File: config.mk
export PLATFORM = asap7
export DESIGN_NAME = seg7_scan_driver
export DESIGN_NICKNAME = d
export VERILOG_FILES = /design/src/rtl/seg7_scan_driver.sv
export SDC_FILE = /design/constraint.sdc
export NUM_CORES = 1
export LEC_CHECK = 0
export BUFFER_PORTS_ARGS = -buffer_cell BUFx2_ASAP7_75t_R
export CAP_MARGIN = 20
export CORE_MARGIN = 1.5
export CORE_UTILIZATION = 33
export CORNER = BC
export CTS_CLUSTER_SIZE = 10
export DETAILED_ROUTE_END_ITERATION = 16
export HOLD_SLACK_MARGIN = 6.0
export PLACE_DENSITY_LB_ADDON = 0.08
export RECOVER_POWER = 25
export SYNTH_ARGS = -nofsm -noshare
export SYNTH_HDL_FRONTEND = slang
export SYNTH_SLANG_ARGS = --single-unit
File: constraint.sdc
# times in ps, capacitances in fF
create_clock -name clk -period 280 [get_ports clk]
set_input_delay 14 -clock clk [delete_from_list [all_inputs] [get_ports clk]]
set_output_delay 14 -clock clk [all_outputs]
set_load 5 [all_outputs]
File: src/rtl/seg7_scan_driver.sv
`default_nettype none
// ============================================================================
// Module      : seg7_scan_driver
// Description : Time-multiplexed driver for a bank of common-select
//               seven-segment digits. Captures a packed hex word and per-digit
//               decimal points into shadow registers. It scans one digit per
//               slot through a one-hot select bus, and inserts a dead time at
//               the start of every slot to suppress ghosting.
// Revision    : 1.0 - initial release
// ----------------------------------------------------------------------------
// Parameters  : DIGITS    - number of digits (1..8)
//               SCAN_DIV  - clock cycles per digit slot (>= 2)
//               BLANK_CYC - dead-time cycles at slot start (< SCAN_DIV)
// Ports       : clk        - system clock, rising edge
//               rst_n      - asynchronous active-low reset
//               data       - hex nibbles, nibble i belongs to digit i
//               dp_in      - decimal-point enables, bit i for digit i
//               load       - capture data/dp_in into shadow registers
//               blank_in   - force the display dark while high
//               sela       - one-hot digit select, active-high, registered
//               led        - {dp, a..g}, active-high, registered
//               frame_done - one-cycle pulse when the scan wraps to digit 0
// Options     : SEG7_LZS_EN - when defined, leading-zero suppression is
//               compiled in (digit 0 is never suppressed; dp still shown)
// ============================================================================
module seg7_scan_driver #(
    parameter int DIGITS    = 4,
    parameter int SCAN_DIV  = 1000,
    parameter int BLANK_CYC = 16
) (
    input  logic                clk,
    input  logic                rst_n,
    input  logic [4*DIGITS-1:0] data,
    input  logic [DIGITS-1:0]   dp_in,
    input  logic                load,
    input  logic                blank_in,
    output logic [DIGITS-1:0]   sela,
    output logic [7:0]          led,
    output logic                frame_done
);

    localparam int                 c_cnt_w    = (SCAN_DIV > 1) ? $clog2(SCAN_DIV) : 1;
    localparam int                 c_idx_w    = (DIGITS > 1) ? $clog2(DIGITS) : 1;
    localparam logic [c_cnt_w-1:0] c_cnt_last = c_cnt_w'(SCAN_DIV - 1);
    localparam logic [c_idx_w-1:0] c_idx_last = c_idx_w'(DIGITS - 1);
    localparam logic [c_cnt_w-1:0] c_cnt_one  = c_cnt_w'(1);
    localparam logic [c_idx_w-1:0] c_idx_one  = c_idx_w'(1);
    localparam logic [DIGITS-1:0]  c_sel_one  = DIGITS'(1);

    logic [4*DIGITS-1:0] r_sh_data_q, w_sh_data_d;
    logic [DIGITS-1:0]   r_sh_dp_q,   w_sh_dp_d;
    logic [c_cnt_w-1:0]  r_cnt_q,     w_cnt_d;
    logic [c_idx_w-1:0]  r_idx_q,     w_idx_d;
    logic [3:0]          r_snap_nib_q, w_snap_nib_d;
    logic                r_snap_dp_q,  w_snap_dp_d;
    logic [DIGITS-1:0]   r_sela_q,     w_sela_d;
    logic [7:0]          r_led_q,      w_led_d;
    logic                r_frame_done_q, w_frame_done_d;

    logic                w_slot_start;
    logic                w_cnt_wrap;
    logic                w_in_dead;
    logic                w_suppress;

    function automatic logic [6:0] f_seg7(input logic [3:0] nib);
        logic [6:0] seg;
        case (nib)
            4'h0: seg = 7'h7E;
            4'h1: seg = 7'h30;
            4'h2: seg = 7'h6D;
            4'h3: seg = 7'h79;
            4'h4: seg = 7'h33;
            4'h5: seg = 7'h5B;
            4'h6: seg = 7'h5F;
            4'h7: seg = 7'h72;
            4'h8: seg = 7'h7F;
            4'h9: seg = 7'h73;
            4'hA: seg = 7'h77;
            4'hB: seg = 7'h1F;
            4'hC: seg = 7'h4E;
            4'hD: seg = 7'h3D;
            4'hE: seg = 7'h4F;
            default: seg = 7'h47;
        endcase
        return seg;
    endfunction

`ifdef SEG7_LZS_EN
    logic              r_snap_lz_q, w_snap_lz_d;
    logic [DIGITS-1:0] w_lz_vec;
    logic              w_zero_above;

    // A digit is a leading zero when it and every higher nibble are zero.
    always_comb begin
        w_zero_above = 1'b1;
        w_lz_vec     = '0;
        for (int i = DIGITS - 1; i >= 0; i--) begin
            w_zero_above = w_zero_above & (r_sh_data_q[4*i +: 4] == 4'h0);
            if (i > 0) begin
                w_lz_vec[i] = w_zero_above;
            end
        end
        w_snap_lz_d = w_slot_start ? w_lz_vec[r_idx_q] : r_snap_lz_q;
        w_suppress  = w_snap_lz_d;
    end

    always_ff @(posedge clk or negedge rst_n) begin
        if (!rst_n) begin
            r_snap_lz_q <= 1'b0;
        end else begin
            r_snap_lz_q <= w_snap_lz_d;
        end
    end
`else
    always_comb begin
        w_suppress = 1'b0;
    end
`endif

    always_comb begin
        w_sh_data_d = load ? data  : r_sh_data_q;
        w_sh_dp_d   = load ? dp_in : r_sh_dp_q;

        w_slot_start = (r_cnt_q == '0);
        w_cnt_wrap   = (r_cnt_q == c_cnt_last);
        w_cnt_d      = w_cnt_wrap ? '0 : r_cnt_q + c_cnt_one;

        w_idx_d = r_idx_q;
        if (w_cnt_wrap) begin
            w_idx_d = (r_idx_q == c_idx_last) ? '0 : r_idx_q + c_idx_one;
        end

        // The snapshot mux is used directly for the output encoding so that
        // a slot with no dead time still shows its own digit from cnt == 0.
        w_snap_nib_d = w_slot_start ? r_sh_data_q[{r_idx_q, 2'b00} +: 4] : r_snap_nib_q;
        w_snap_dp_d  = w_slot_start ? r_sh_dp_q[r_idx_q] : r_snap_dp_q;

        w_in_dead = (32'(r_cnt_q) < 32'(BLANK_CYC));

        w_sela_d = '0;
        w_led_d  = '0;
        if (!blank_in && !w_in_dead) begin
            w_sela_d = c_sel_one << r_idx_q;
            w_led_d  = {w_snap_dp_d, (w_suppress ? 7'h00 : f_seg7(w_snap_nib_d))};
        end

        w_frame_done_d = w_cnt_wrap && (r_idx_q == c_idx_last);
    end

    always_ff @(posedge clk or negedge rst_n) begin
        if (!rst_n) begin
            r_sh_data_q    <= '0;
            r_sh_dp_q      <= '0;
            r_cnt_q        <= '0;
            r_idx_q        <= '0;
            r_snap_nib_q   <= 4'h0;
            r_snap_dp_q    <= 1'b0;
            r_sela_q       <= '0;
            r_led_q        <= 8'h00;
            r_frame_done_q <= 1'b0;
        end else begin
            r_sh_data_q    <= w_sh_data_d;
            r_sh_dp_q      <= w_sh_dp_d;
            r_cnt_q        <= w_cnt_d;
            r_idx_q        <= w_idx_d;
            r_snap_nib_q   <= w_snap_nib_d;
            r_snap_dp_q    <= w_snap_dp_d;
            r_sela_q       <= w_sela_d;
            r_led_q        <= w_led_d;
            r_frame_done_q <= w_frame_done_d;
        end
    end

    assign sela       = r_sela_q;
    assign led        = r_led_q;
    assign frame_done = r_frame_done_q;

endmodule
`default_nettype wire

==> run metrics, run 1 <==
Max Slew Vio Count=0; syn_area_per_cell=about 0.15 µm²; Post-CTS Setup Bufs=0; CP bufs+invs=1; status=finished clean; Port Buf Inserts=36; Mapped Area=36.5 µm²; wl on M2=277 µm; critical path's slowest cell=DFFASRHQNx1; endpoint class of the critical path=flip-flop; Crit path required time=308 ps; dominant synthesized flop cell=DFFASRHQNx1; Sum Neg Setup Slack=0 ps; most frequent cells in the layout=BUFx2 (105), DFFASRHQNx1 (50), TIEHIx1 (50); RSZ-0062 raised after global routing=false; Detailed Route WL=654 µm; CP peak stage delay=58 ps; First-pass DRT Iterations=3; CP Data Arrival Time=269 ps; relative slew slack=around 46%; via count=approximately 2500; final setup fails=0; Worst R2R Path Depth=8; number of synthesized register bits=50; worst reg2reg path startpoint=r_cnt_q[3]; final hold slack=a little over 8 ps; Worst-path clk slew=32 ps; Worst Setup SP=r_cnt_q[3]; Die Area=183 µm²; Synth warnings=1; Initial Util=between 30% and 40%; # H-tree levels=2; all-layer global routing usage=4.55%; filler instances=approximately 590; die height=between 10 and 15 µm; post-route ant nets=0; post-DP HPWL=between 400 and 500 µm; Fmax=4.16 GHz; post-synthesis sequential area ratio=51.9%; M4 routed WL=about 38 µm; Rows=38; nets=407; first-pass GRT wire length=1090 µm; TritonCTS clock tree=built; Max-cap violations=0; CTS sink cnt=50; I/O pin count=37; wire length per cell=about 1.4 µm; Critical Path Fanout Max=9; CP Class=flip-flop to flip-flop; area delta synth->final=32.0%; maximum vdd drop=approximately 3100 µV; crit start category=flip-flop; diode count=0; Place WS=45.7 ps; clk buf depth=2; core area=107 µm²; die extent in x=around 14 µm; family with the most delay on the worst path=simple AND/OR/NAND/NOR gates; vias in the first global route=2337; number of DRC markers in iteration 0=61; Hold WC Path Type=primary input to async pin; largest net degree at the start of global routing=51; vias per inst=5.36; Num CTS Buffers=5; Root Driver=BUFx2; Cell Chain, Critical Path=AND4x2 > NAND3x2 > OR3x1 > NAND2x2 > INVx5 > AND2x2 > AO22x1 > AOI21x1; # DRC=0; Clk Latency, worst-skew pair=42 ps; P_leak=21.3 nW; CTS Hold Bufs=63; Hold Vio Cnt, Final=0; Synth cell types=34; Slew @ Worst Pin=173 ps; Tcrit/Tclk final=85.9%; WP depth=8; ratio of cells with drive above 1 in the final layout=41.9%; commonest non-fill, non-tap cell in the layout=BUFx2; Cell Pwr Density=about 10000 nW/µm²; Syn Inst Count=236; setup ws final=39.5 ps; GR Overflow Total=0; crit path time final=241 ps; placer congestion estimate=0.501; Worst Clk Skew=3.84 ps; M3 WL=approximately 310 µm; total of cells resized after clock tree synthesis=0; ys async rst share=100%
-- cells by family after synthesis --
group,share of synthesized area (%)
and+or+nand+nor,19.3
AOI/OAI and AO/OA,19.5
DFF,51.9
buffers and inverters,6.95
xor gates and xnor gates,2.20
other,0.120
-- sequential cells by signal, indices dropped and copies added (netlist names) --
register      flops
r_cnt_q          10
r_snap_nib_q      4
frame_done        1
led               8
sela              4
r_sh_dp_q         4
r_sh_data_q      16
r_snap_dp_q       1
r_idx_q           2
-- synthesized netlist by cell type, types with 4 or more instances --
master | number | area (µm²)
AND3x1 | 8 | 0.700
NAND2x1 | 15 | 1.31
INVx1 | 29 | 1.27
OAI21x1 | 4 | 0.467
AO21x1 | 26 | 2.27
NOR2x1 | 22 | 1.92
DFFASRHQNx1 | 50 | 19.0
OR2x2 | 6 | 0.525
OA21x2 | 8 | 0.816
OA211x2 | 12 | 1.40
OR3x1 | 8 | 0.700
BUFx4f | 4 | 0.467
BUFx2 | 6 | 0.437
AOI211x1 | 5 | 0.875
AND2x2 | 7 | 0.612
-- layer usage --
metal,part of all wire [%],track usage [%],vias to the layer above
M7,0,0,-
M6,0,0,0
M5,3.5,1.55,0
M4,5.8,1.71,20
M3,48,8.88,75
M2,42,10.2,1350
M1,-,-,1020
-- layout make-up --
class                   count  area (µm²)  area share, %
well taps                  76        2.22           4.60
clock buffers               8       0.889           1.85
multi-input cells         142        15.0           31.1
inverters                  32        1.49           3.09
tie cells                  50        2.19           4.54
flip-flops and latches     50        19.0           39.4
repair buffers            102        7.46           15.5
-- worst paths after layout --
kind / endpoint / slack, ps
worst max-delay path: led[3] / 39
worst min-delay path: r_sh_dp_q[1] / 8
worst max register to register: led[3] / 39
worst min register to register: r_cnt_q[0] / 43
max in group asynchronous: led[5] / 233
min in group clk: r_sh_data_q[4] / 16
-- stage by stage --
step	instance area, µm²	cells	total power, mW	util (%)
6_report	48.2	460	0.486	44.8
2_1_floorplan	38.6	285	0.292	-
3_5_place_dp	42.6	388	0.313	39.6
4_1_cts	48.1	459	0.492	44.7
3_3_place_gp	42.6	388	0.313	39.6
5_1_grt	48.2	460	0.505	44.8
-- power by group --
part	internal, mW	total (mW)	leakage, nW	switching [mW]
Combinational	0.0547	0.108	14.9	0.0530
Sequential	0.212	0.222	5.66	0.0102
Clock	0.0726	0.156	0.674	0.0835
Total	0.340	0.486	21.3	0.147
(Power assumes the default switching activity.)
==> run 2, diff against run 1 <==
Settings changed: GPL_TIMING_DRIVEN from default to 0.
Clock period 280 ps to 275 ps, I/O delays scaled along.
==> run metrics, run 2 (synthesized netlist as in run 1, its figures left out) <==
TritonCTS clock tree=built (unchanged); post-route ant nets=0 (unchanged); RSZ-0062 raised after global routing=false (unchanged); sequential power share=49.8% (was 45.7%); crit path time final=245 ps (was 241 ps); P_leak=21.8 nW (was 21.3 nW); Tcrit/Tclk final=89.2% (was 85.9%); CTS sink cnt=50 (unchanged); all-layer global routing usage=4.73% (was 4.55%); Root Driver=BUFx2 (unchanged); die height=13.5 µm (unchanged); area delta synth->final=33.1% (was 32.0%); number of DRC markers in iteration 0=61 (unchanged); Hold Vio Cnt, Final=0 (unchanged); post-DP HPWL=464 µm (was 455 µm); Max Slew Vio Count=0 (unchanged); Num CTS Buffers=5 (unchanged); Worst R2R Path Depth=8 (unchanged); Clk Latency, worst-skew pair=42 ps (about the same); Die Area=183 µm² (unchanged); final setup fails=0 (unchanged); # DRC=0 (unchanged); worst reg2reg path startpoint=r_cnt_q[3] (unchanged); core area=107 µm² (unchanged); CP Class=flip-flop to flip-flop (unchanged); Power Total=455 µW (was 486 µW); Sum Neg Setup Slack=0 ps (unchanged); Worst-path clk slew=31 ps (was 32 ps); Rows=38 (unchanged); status=finished clean (unchanged); Place WS=35.3 ps (was 45.7 ps); vias per inst=5.40 (was 5.36); clk buf depth=2 (unchanged); setup ws final=29.7 ps (was 39.5 ps); Slew @ Worst Pin=166 ps (was 173 ps); first-pass GRT wire length=1140 µm (was 1090 µm); largest net degree at the start of global routing=51 (unchanged); die extent in x=13.5 µm (unchanged); Detailed Route WL=672 µm (was 654 µm); area of the multi-input gates=15.0 µm² (unchanged); Cell Pwr Density=9360 nW/µm² (was 10100 nW/µm²); most frequent cells in the layout=BUFx2 (112), DFFASRHQNx1 (50), TIEHIx1 (50) (was BUFx2 (105), DFFASRHQNx1 (50), TIEHIx1 (50)); setup slack, reg-to-reg=30 ps (was 39 ps); nets=415 (was 407); hold endpoint=led[5]; Pint=308 µW (was 340 µW); Critical Path Fanout Max=9 (unchanged); Crit path required time=304 ps (was 308 ps); maximum vdd drop=3260 µV (was 3130 µV); Gate power share=24.6% (was 22.2%); Hold WC Path Type=primary input to flip-flop (was primary input to async pin); max FFs per register=16 (unchanged); # H-tree levels=2 (unchanged); clock power share=25.6% (was 32.1%); Storage cell area=19.0 µm² (unchanged); Switching Fraction=32.4% (was 30.2%); final hold slack=8.67 ps (was 8.28 ps); Max-cap violations=0 (unchanged); via count=2523 (was 2465); Reg2Reg Capture Point=led[3] (unchanged); Layout Utilization=45.2% (was 44.8%); NetSw=147 µW (about the same); endpoint class of the critical path=flip-flop (unchanged); Fmax=4.08 GHz (was 4.16 GHz); CP Data Arrival Time=274 ps (was 269 ps); min-delay src=blank_in; Worst Clk Skew=4.00 ps (was 3.84 ps); I/O pin count=37 (unchanged); vias in the first global route=2440 (was 2337); filler instances=589 (was 592); crit start category=flip-flop (unchanged); hold depth=4; Port Buf Inserts=35 (was 36); GR Overflow Total=0 (unchanged); Biggest register=r_sh_data_q (unchanged); wire length per cell=1.44 µm (was 1.42 µm); diode count=0 (unchanged); First-pass DRT Iterations=2 (was 3); relative slew slack=48.2% (was 46.0%); ratio of cells with drive above 1 in the final layout=43.0% (was 41.9%); commonest non-fill, non-tap cell in the layout=BUFx2 (unchanged); placer congestion estimate=0.495 (was 0.501); Initial Util=34.0% (unchanged)
-- run 2: per-stage QoR --
step | instances | instance area, µm²
after global routing | 467 | 48.6
after detailed placement | 396 | 43.4
after CTS | 467 | 48.6
final | 467 | 48.6
after floorplan | 285 | 38.6
after global placement | 396 | 43.4
-- run 2: worst max path at each step --
stage	from	endpoint	cells after the start
after floorplan	r_cnt_q[3]	led[3]	8
after detailed placement	r_cnt_q[3]	led[3]	8
final	r_cnt_q[3]	led[3]	8
after global placement	r_cnt_q[3]	led[3]	8
after global routing	r_cnt_q[3]	led[3]	8
after CTS	r_cnt_q[3]	led[3]	8
-- run 2: layer usage --
layer,part of all wire [%],global-route usage (%),up-vias,routed length (µm)
M7,0,0,-,0
M6,0,0,0,0
M5,3.6,1.55,0,24
M4,5.7,1.64,23,38
M3,49,9.41,90,327
M2,42,10.5,1375,281
M1,-,-,1035,-
-- run 2: repair_timing --
| action | in CTS | in global routing |
|---|---|---|
| endpoints found under the hold margin | 39 | 0 |
| hold buffers | 64 | 0 |
| setup buffers | 0 | 0 |
| gates resized for setup | 0 | 0 |
-- run 2: cell type report --
| type | instances | area share (%) |
|---|---|---|
| buffer | 11 | 2.16 |
| clock buffer | 7 | 1.05 |
| inverter | 32 | 3.06 |
| multi-input combinational | 142 | 30.8 |
| sequential | 50 | 39.0 |
| tap | 76 | 4.56 |
| tie | 50 | 4.50 |
| timing repair buffer | 99 | 14.9 |
-- run 2: critical path, stage by stage, from the launching register on --
cell and delay [ps]:
DFFASRHQNx1 58, AND4x2 40, NAND3x2 17, OR3x1 30
NAND2x2 22, INVx5 12, AND2x2 20, AO22x1 20
AOI21x1 9
-- run 2: power by group through the flow --
stage	clock network (mW)	registers (mW)	logic (mW)
2_1_floorplan	0	0.231	0.0663
3_3_place_gp	0	0.233	0.0880
3_5_place_dp	0	0.233	0.0882
4_1_cts	0.121	0.227	0.112
5_1_grt	0.127	0.228	0.119
6_report	0.116	0.227	0.112
==> run 3, diff against run 2 <==
Settings changed: ABC_AREA from default to 1, PLACE_DENSITY_LB_ADDON 0.08 to 0.25.
==> run metrics, run 3 <==
dominant cell type by area after synthesis=DFFASRHQNx1 (unchanged); Fmax=4.32 GHz (was 4.08 GHz); all-layer global routing usage=4.53% (was 4.73%); Max Slew Vio Count=0 (unchanged); placer congestion estimate=0.483 (was 0.495); wl on M2=303 µm (was 281 µm); Crit path required time=306 ps (was 304 ps); crit path time final=232 ps (was 245 ps); final cell count without fillers=515 (was 467); uppermost layer routed=M5 (unchanged); final hold slack=8.79 ps (was 8.67 ps); CTS sink cnt=50 (unchanged); nets=458 (was 415); Worst Clk Skew=5.23 ps (was 4.00 ps); die extent in x=14.1 µm (was 13.5 µm); most common cell in the netlist=DFFASRHQNx1 (unchanged); Rows=40 (was 38); dominant synthesized flop cell=DFFASRHQNx1 (unchanged); M4 routed WL=29 µm (was 38 µm); Hold Vio Cnt, Final=0 (unchanged); Critical Path Fanout Max=10 (was 9); area delta synth->final=30.5% (was 33.1%); Place WS=46.6 ps (was 35.3 ps); status=finished clean (unchanged); GR Overflow Total=0 (unchanged); syn_area_per_cell=0.146 µm² (was 0.155 µm²); post-synthesis sequential area ratio=46.4% (was 51.9%); top-area cell type share of the netlist area=46.4% (was 51.9%); RSZ-0062 raised after global routing=false (unchanged); number of DRC markers in iteration 0=41 (was 61); first-pass GRT wire length=1200 µm (was 1140 µm); commonest non-fill, non-tap cell in the layout=BUFx2 (unchanged); core area=120 µm² (was 107 µm²); ratio of cells with drive above 1 in the final layout=35.4% (was 43.0%); post-route ant nets=0 (unchanged); Synth top cells by count=DFFASRHQNx1 (50), INVx1 (41), NOR2x1 (31), NAND2x1 (30), AO21x1 (24) (was DFFASRHQNx1 (50), INVx1 (29), AO21x1 (26), NOR2x1 (22), NAND2x1 (15)); Tcrit/Tclk final=84.2% (was 89.2%); Layout Utilization=44.6% (was 45.2%); number of synthesized register bits=50 (unchanged); Mapped Area=40.9 µm² (was 36.5 µm²); P_leak=25.5 nW (was 21.8 nW); I/O pin count=37 (unchanged); Syn Inst Count=279 (was 236); ys async rst share=100% (unchanged); diode count=0 (unchanged); Die Area=200 µm² (was 183 µm²); Post-DP Area=47.9 µm² (was 43.4 µm²); # H-tree levels=2 (unchanged); relative slew slack=48.6% (was 48.2%); Cells after DPL=443 (was 396); Cell Pwr Density=9390 nW/µm² (was 9360 nW/µm²); via count=2815 (was 2523); M3 WL=343 µm (was 327 µm); endpoint class of the critical path=flip-flop (unchanged); filler instances=640 (was 589); most frequent cells in the layout=BUFx2 (103), DFFASRHQNx1 (50), TIEHIx1 (50) (was BUFx2 (112), DFFASRHQNx1 (50), TIEHIx1 (50)); maximum vdd drop=4430 µV (was 3260 µV); Sum Neg Setup Slack=0 ps (unchanged); Clk Latency, worst-skew pair=46 ps (was 42 ps); vias in the first global route=2792 (was 2440); Max-cap violations=0 (unchanged); fin area=53.3 µm² (was 48.6 µm²); crit start category=flip-flop (unchanged); Synth cell types=30 (was 34); CP Class=flip-flop to flip-flop (unchanged); Num CTS Buffers=5 (unchanged); TritonCTS clock tree=built (unchanged); vias per inst=5.47 (was 5.40); # DRC=0 (unchanged); Detailed Route WL=714 µm (was 672 µm); Worst-path clk slew=26 ps (was 31 ps); max FFs per register=16 (unchanged); clk buf depth=2 (unchanged); Biggest register=r_sh_data_q (unchanged); largest net degree at the start of global routing=51 (unchanged); First-pass DRT Iterations=3 (was 2); wire length per cell=1.39 µm (was 1.44 µm); final setup fails=0 (unchanged); Power Total=500 µW (was 455 µW); setup ws final=43.5 ps (was 29.7 ps); Root Driver=BUFx4 (was BUFx2); Hold WC Path Type=primary input to flip-flop (unchanged); Port Buf Inserts=35 (unchanged); CP Data Arrival Time=263 ps (was 274 ps); Synth warnings=1 (unchanged); Initial Util=34.2% (was 34.0%); post-DP HPWL=521 µm (was 464 µm); Slew @ Worst Pin=164 ps (was 166 ps); die height=14.1 µm (was 13.5 µm); ranking of synthesized cells by area=DFFASRHQNx1 (46%), NOR2x1 (6.6%), NAND2x1 (6.4%) (was DFFASRHQNx1 (52%), AO21x1 (6.2%), NOR2x1 (5.3%))
==> run 3: where the power goes <==
part / switching (mW) / internal, mW
registers: 0.0115 / 0.215
clock network: 0.0957 / 0.0507
logic: 0.0695 / 0.0574
total: 0.177 / 0.324
==> run 3: per-layer routing <==
layer	global-route usage [%]	vias up
M1	-	1141
M2	10.3	1579
M3	8.95	73
M4	1.12	22
M5	1.71	0
M6	0	0
M7	0	-
==> run 3: path summary, 6_finish.rpt <==
| kind | startpoint | endpoint | slack (ps) | cells past startpoint |
|---|---|---|---|---|
| max | r_cnt_q[0] | led[3] | 43 | 10 |
| min | load | r_sh_data_q[3] | 9 | 4 |
| max reg2reg | r_cnt_q[0] | led[3] | 43 | 10 |
| min reg2reg | r_cnt_q[0] | r_cnt_q[0] | 41 | 0 |
| max in group asynchronous | rst_n | r_cnt_q[0] | 233 | 2 |
| min in group asynchronous | rst_n | r_sh_data_q[12] | 12 | 2 |
==> run 3: what timing repair did <==
action	in CTS	in global routing
endpoints found under the hold margin	31	0
hold buffers	64	0
resized for setup	0	0
setup buffers	0	0
==> run 3: layout make-up <==
class	count	area (µm²)	area share, %
Buffer	9	1.17	2.19
Clock buffer	5	0.510	0.957
Clock inverter	3	0.248	0.465
Inverter	46	2.17	4.08
Multi-Input combinational cell	173	18.5	34.7
Sequential cell	50	19.0	35.6
Tap cell	80	2.33	4.38
Tie cell	50	2.19	4.10
Timing Repair Buffer	99	7.22	13.5
==> run 3: worst max-delay path, stage by stage, from the launching register on <==
cell	delay (ps)
DFFASRHQNx1	58
NAND2x1	15
NOR2x1	20
NAND3x2	33
NAND2x1	13
OAI21x1	8
BUFx4f	21
INVx2	13
NAND2x1	12
AOI21x1	13
NOR2x2	8
==> run 3: cells by family (layout without fill, tap and decap cells) <==
| logic type | Yosys count | count (layout) | synth area share (%) |
|---|---|---|---|
| and+or+nand+nor | 92 | 92 | 22.5 |
| DFF | 50 | 50 | 46.4 |
| buffers and inverters | 55 | 162 | 8.17 |
| AOI/OAI and AO/OA | 75 | 75 | 20.5 |
| xor gates and xnor gates | 6 | 6 | 2.36 |
| other | 1 | 50 | 0.107 |
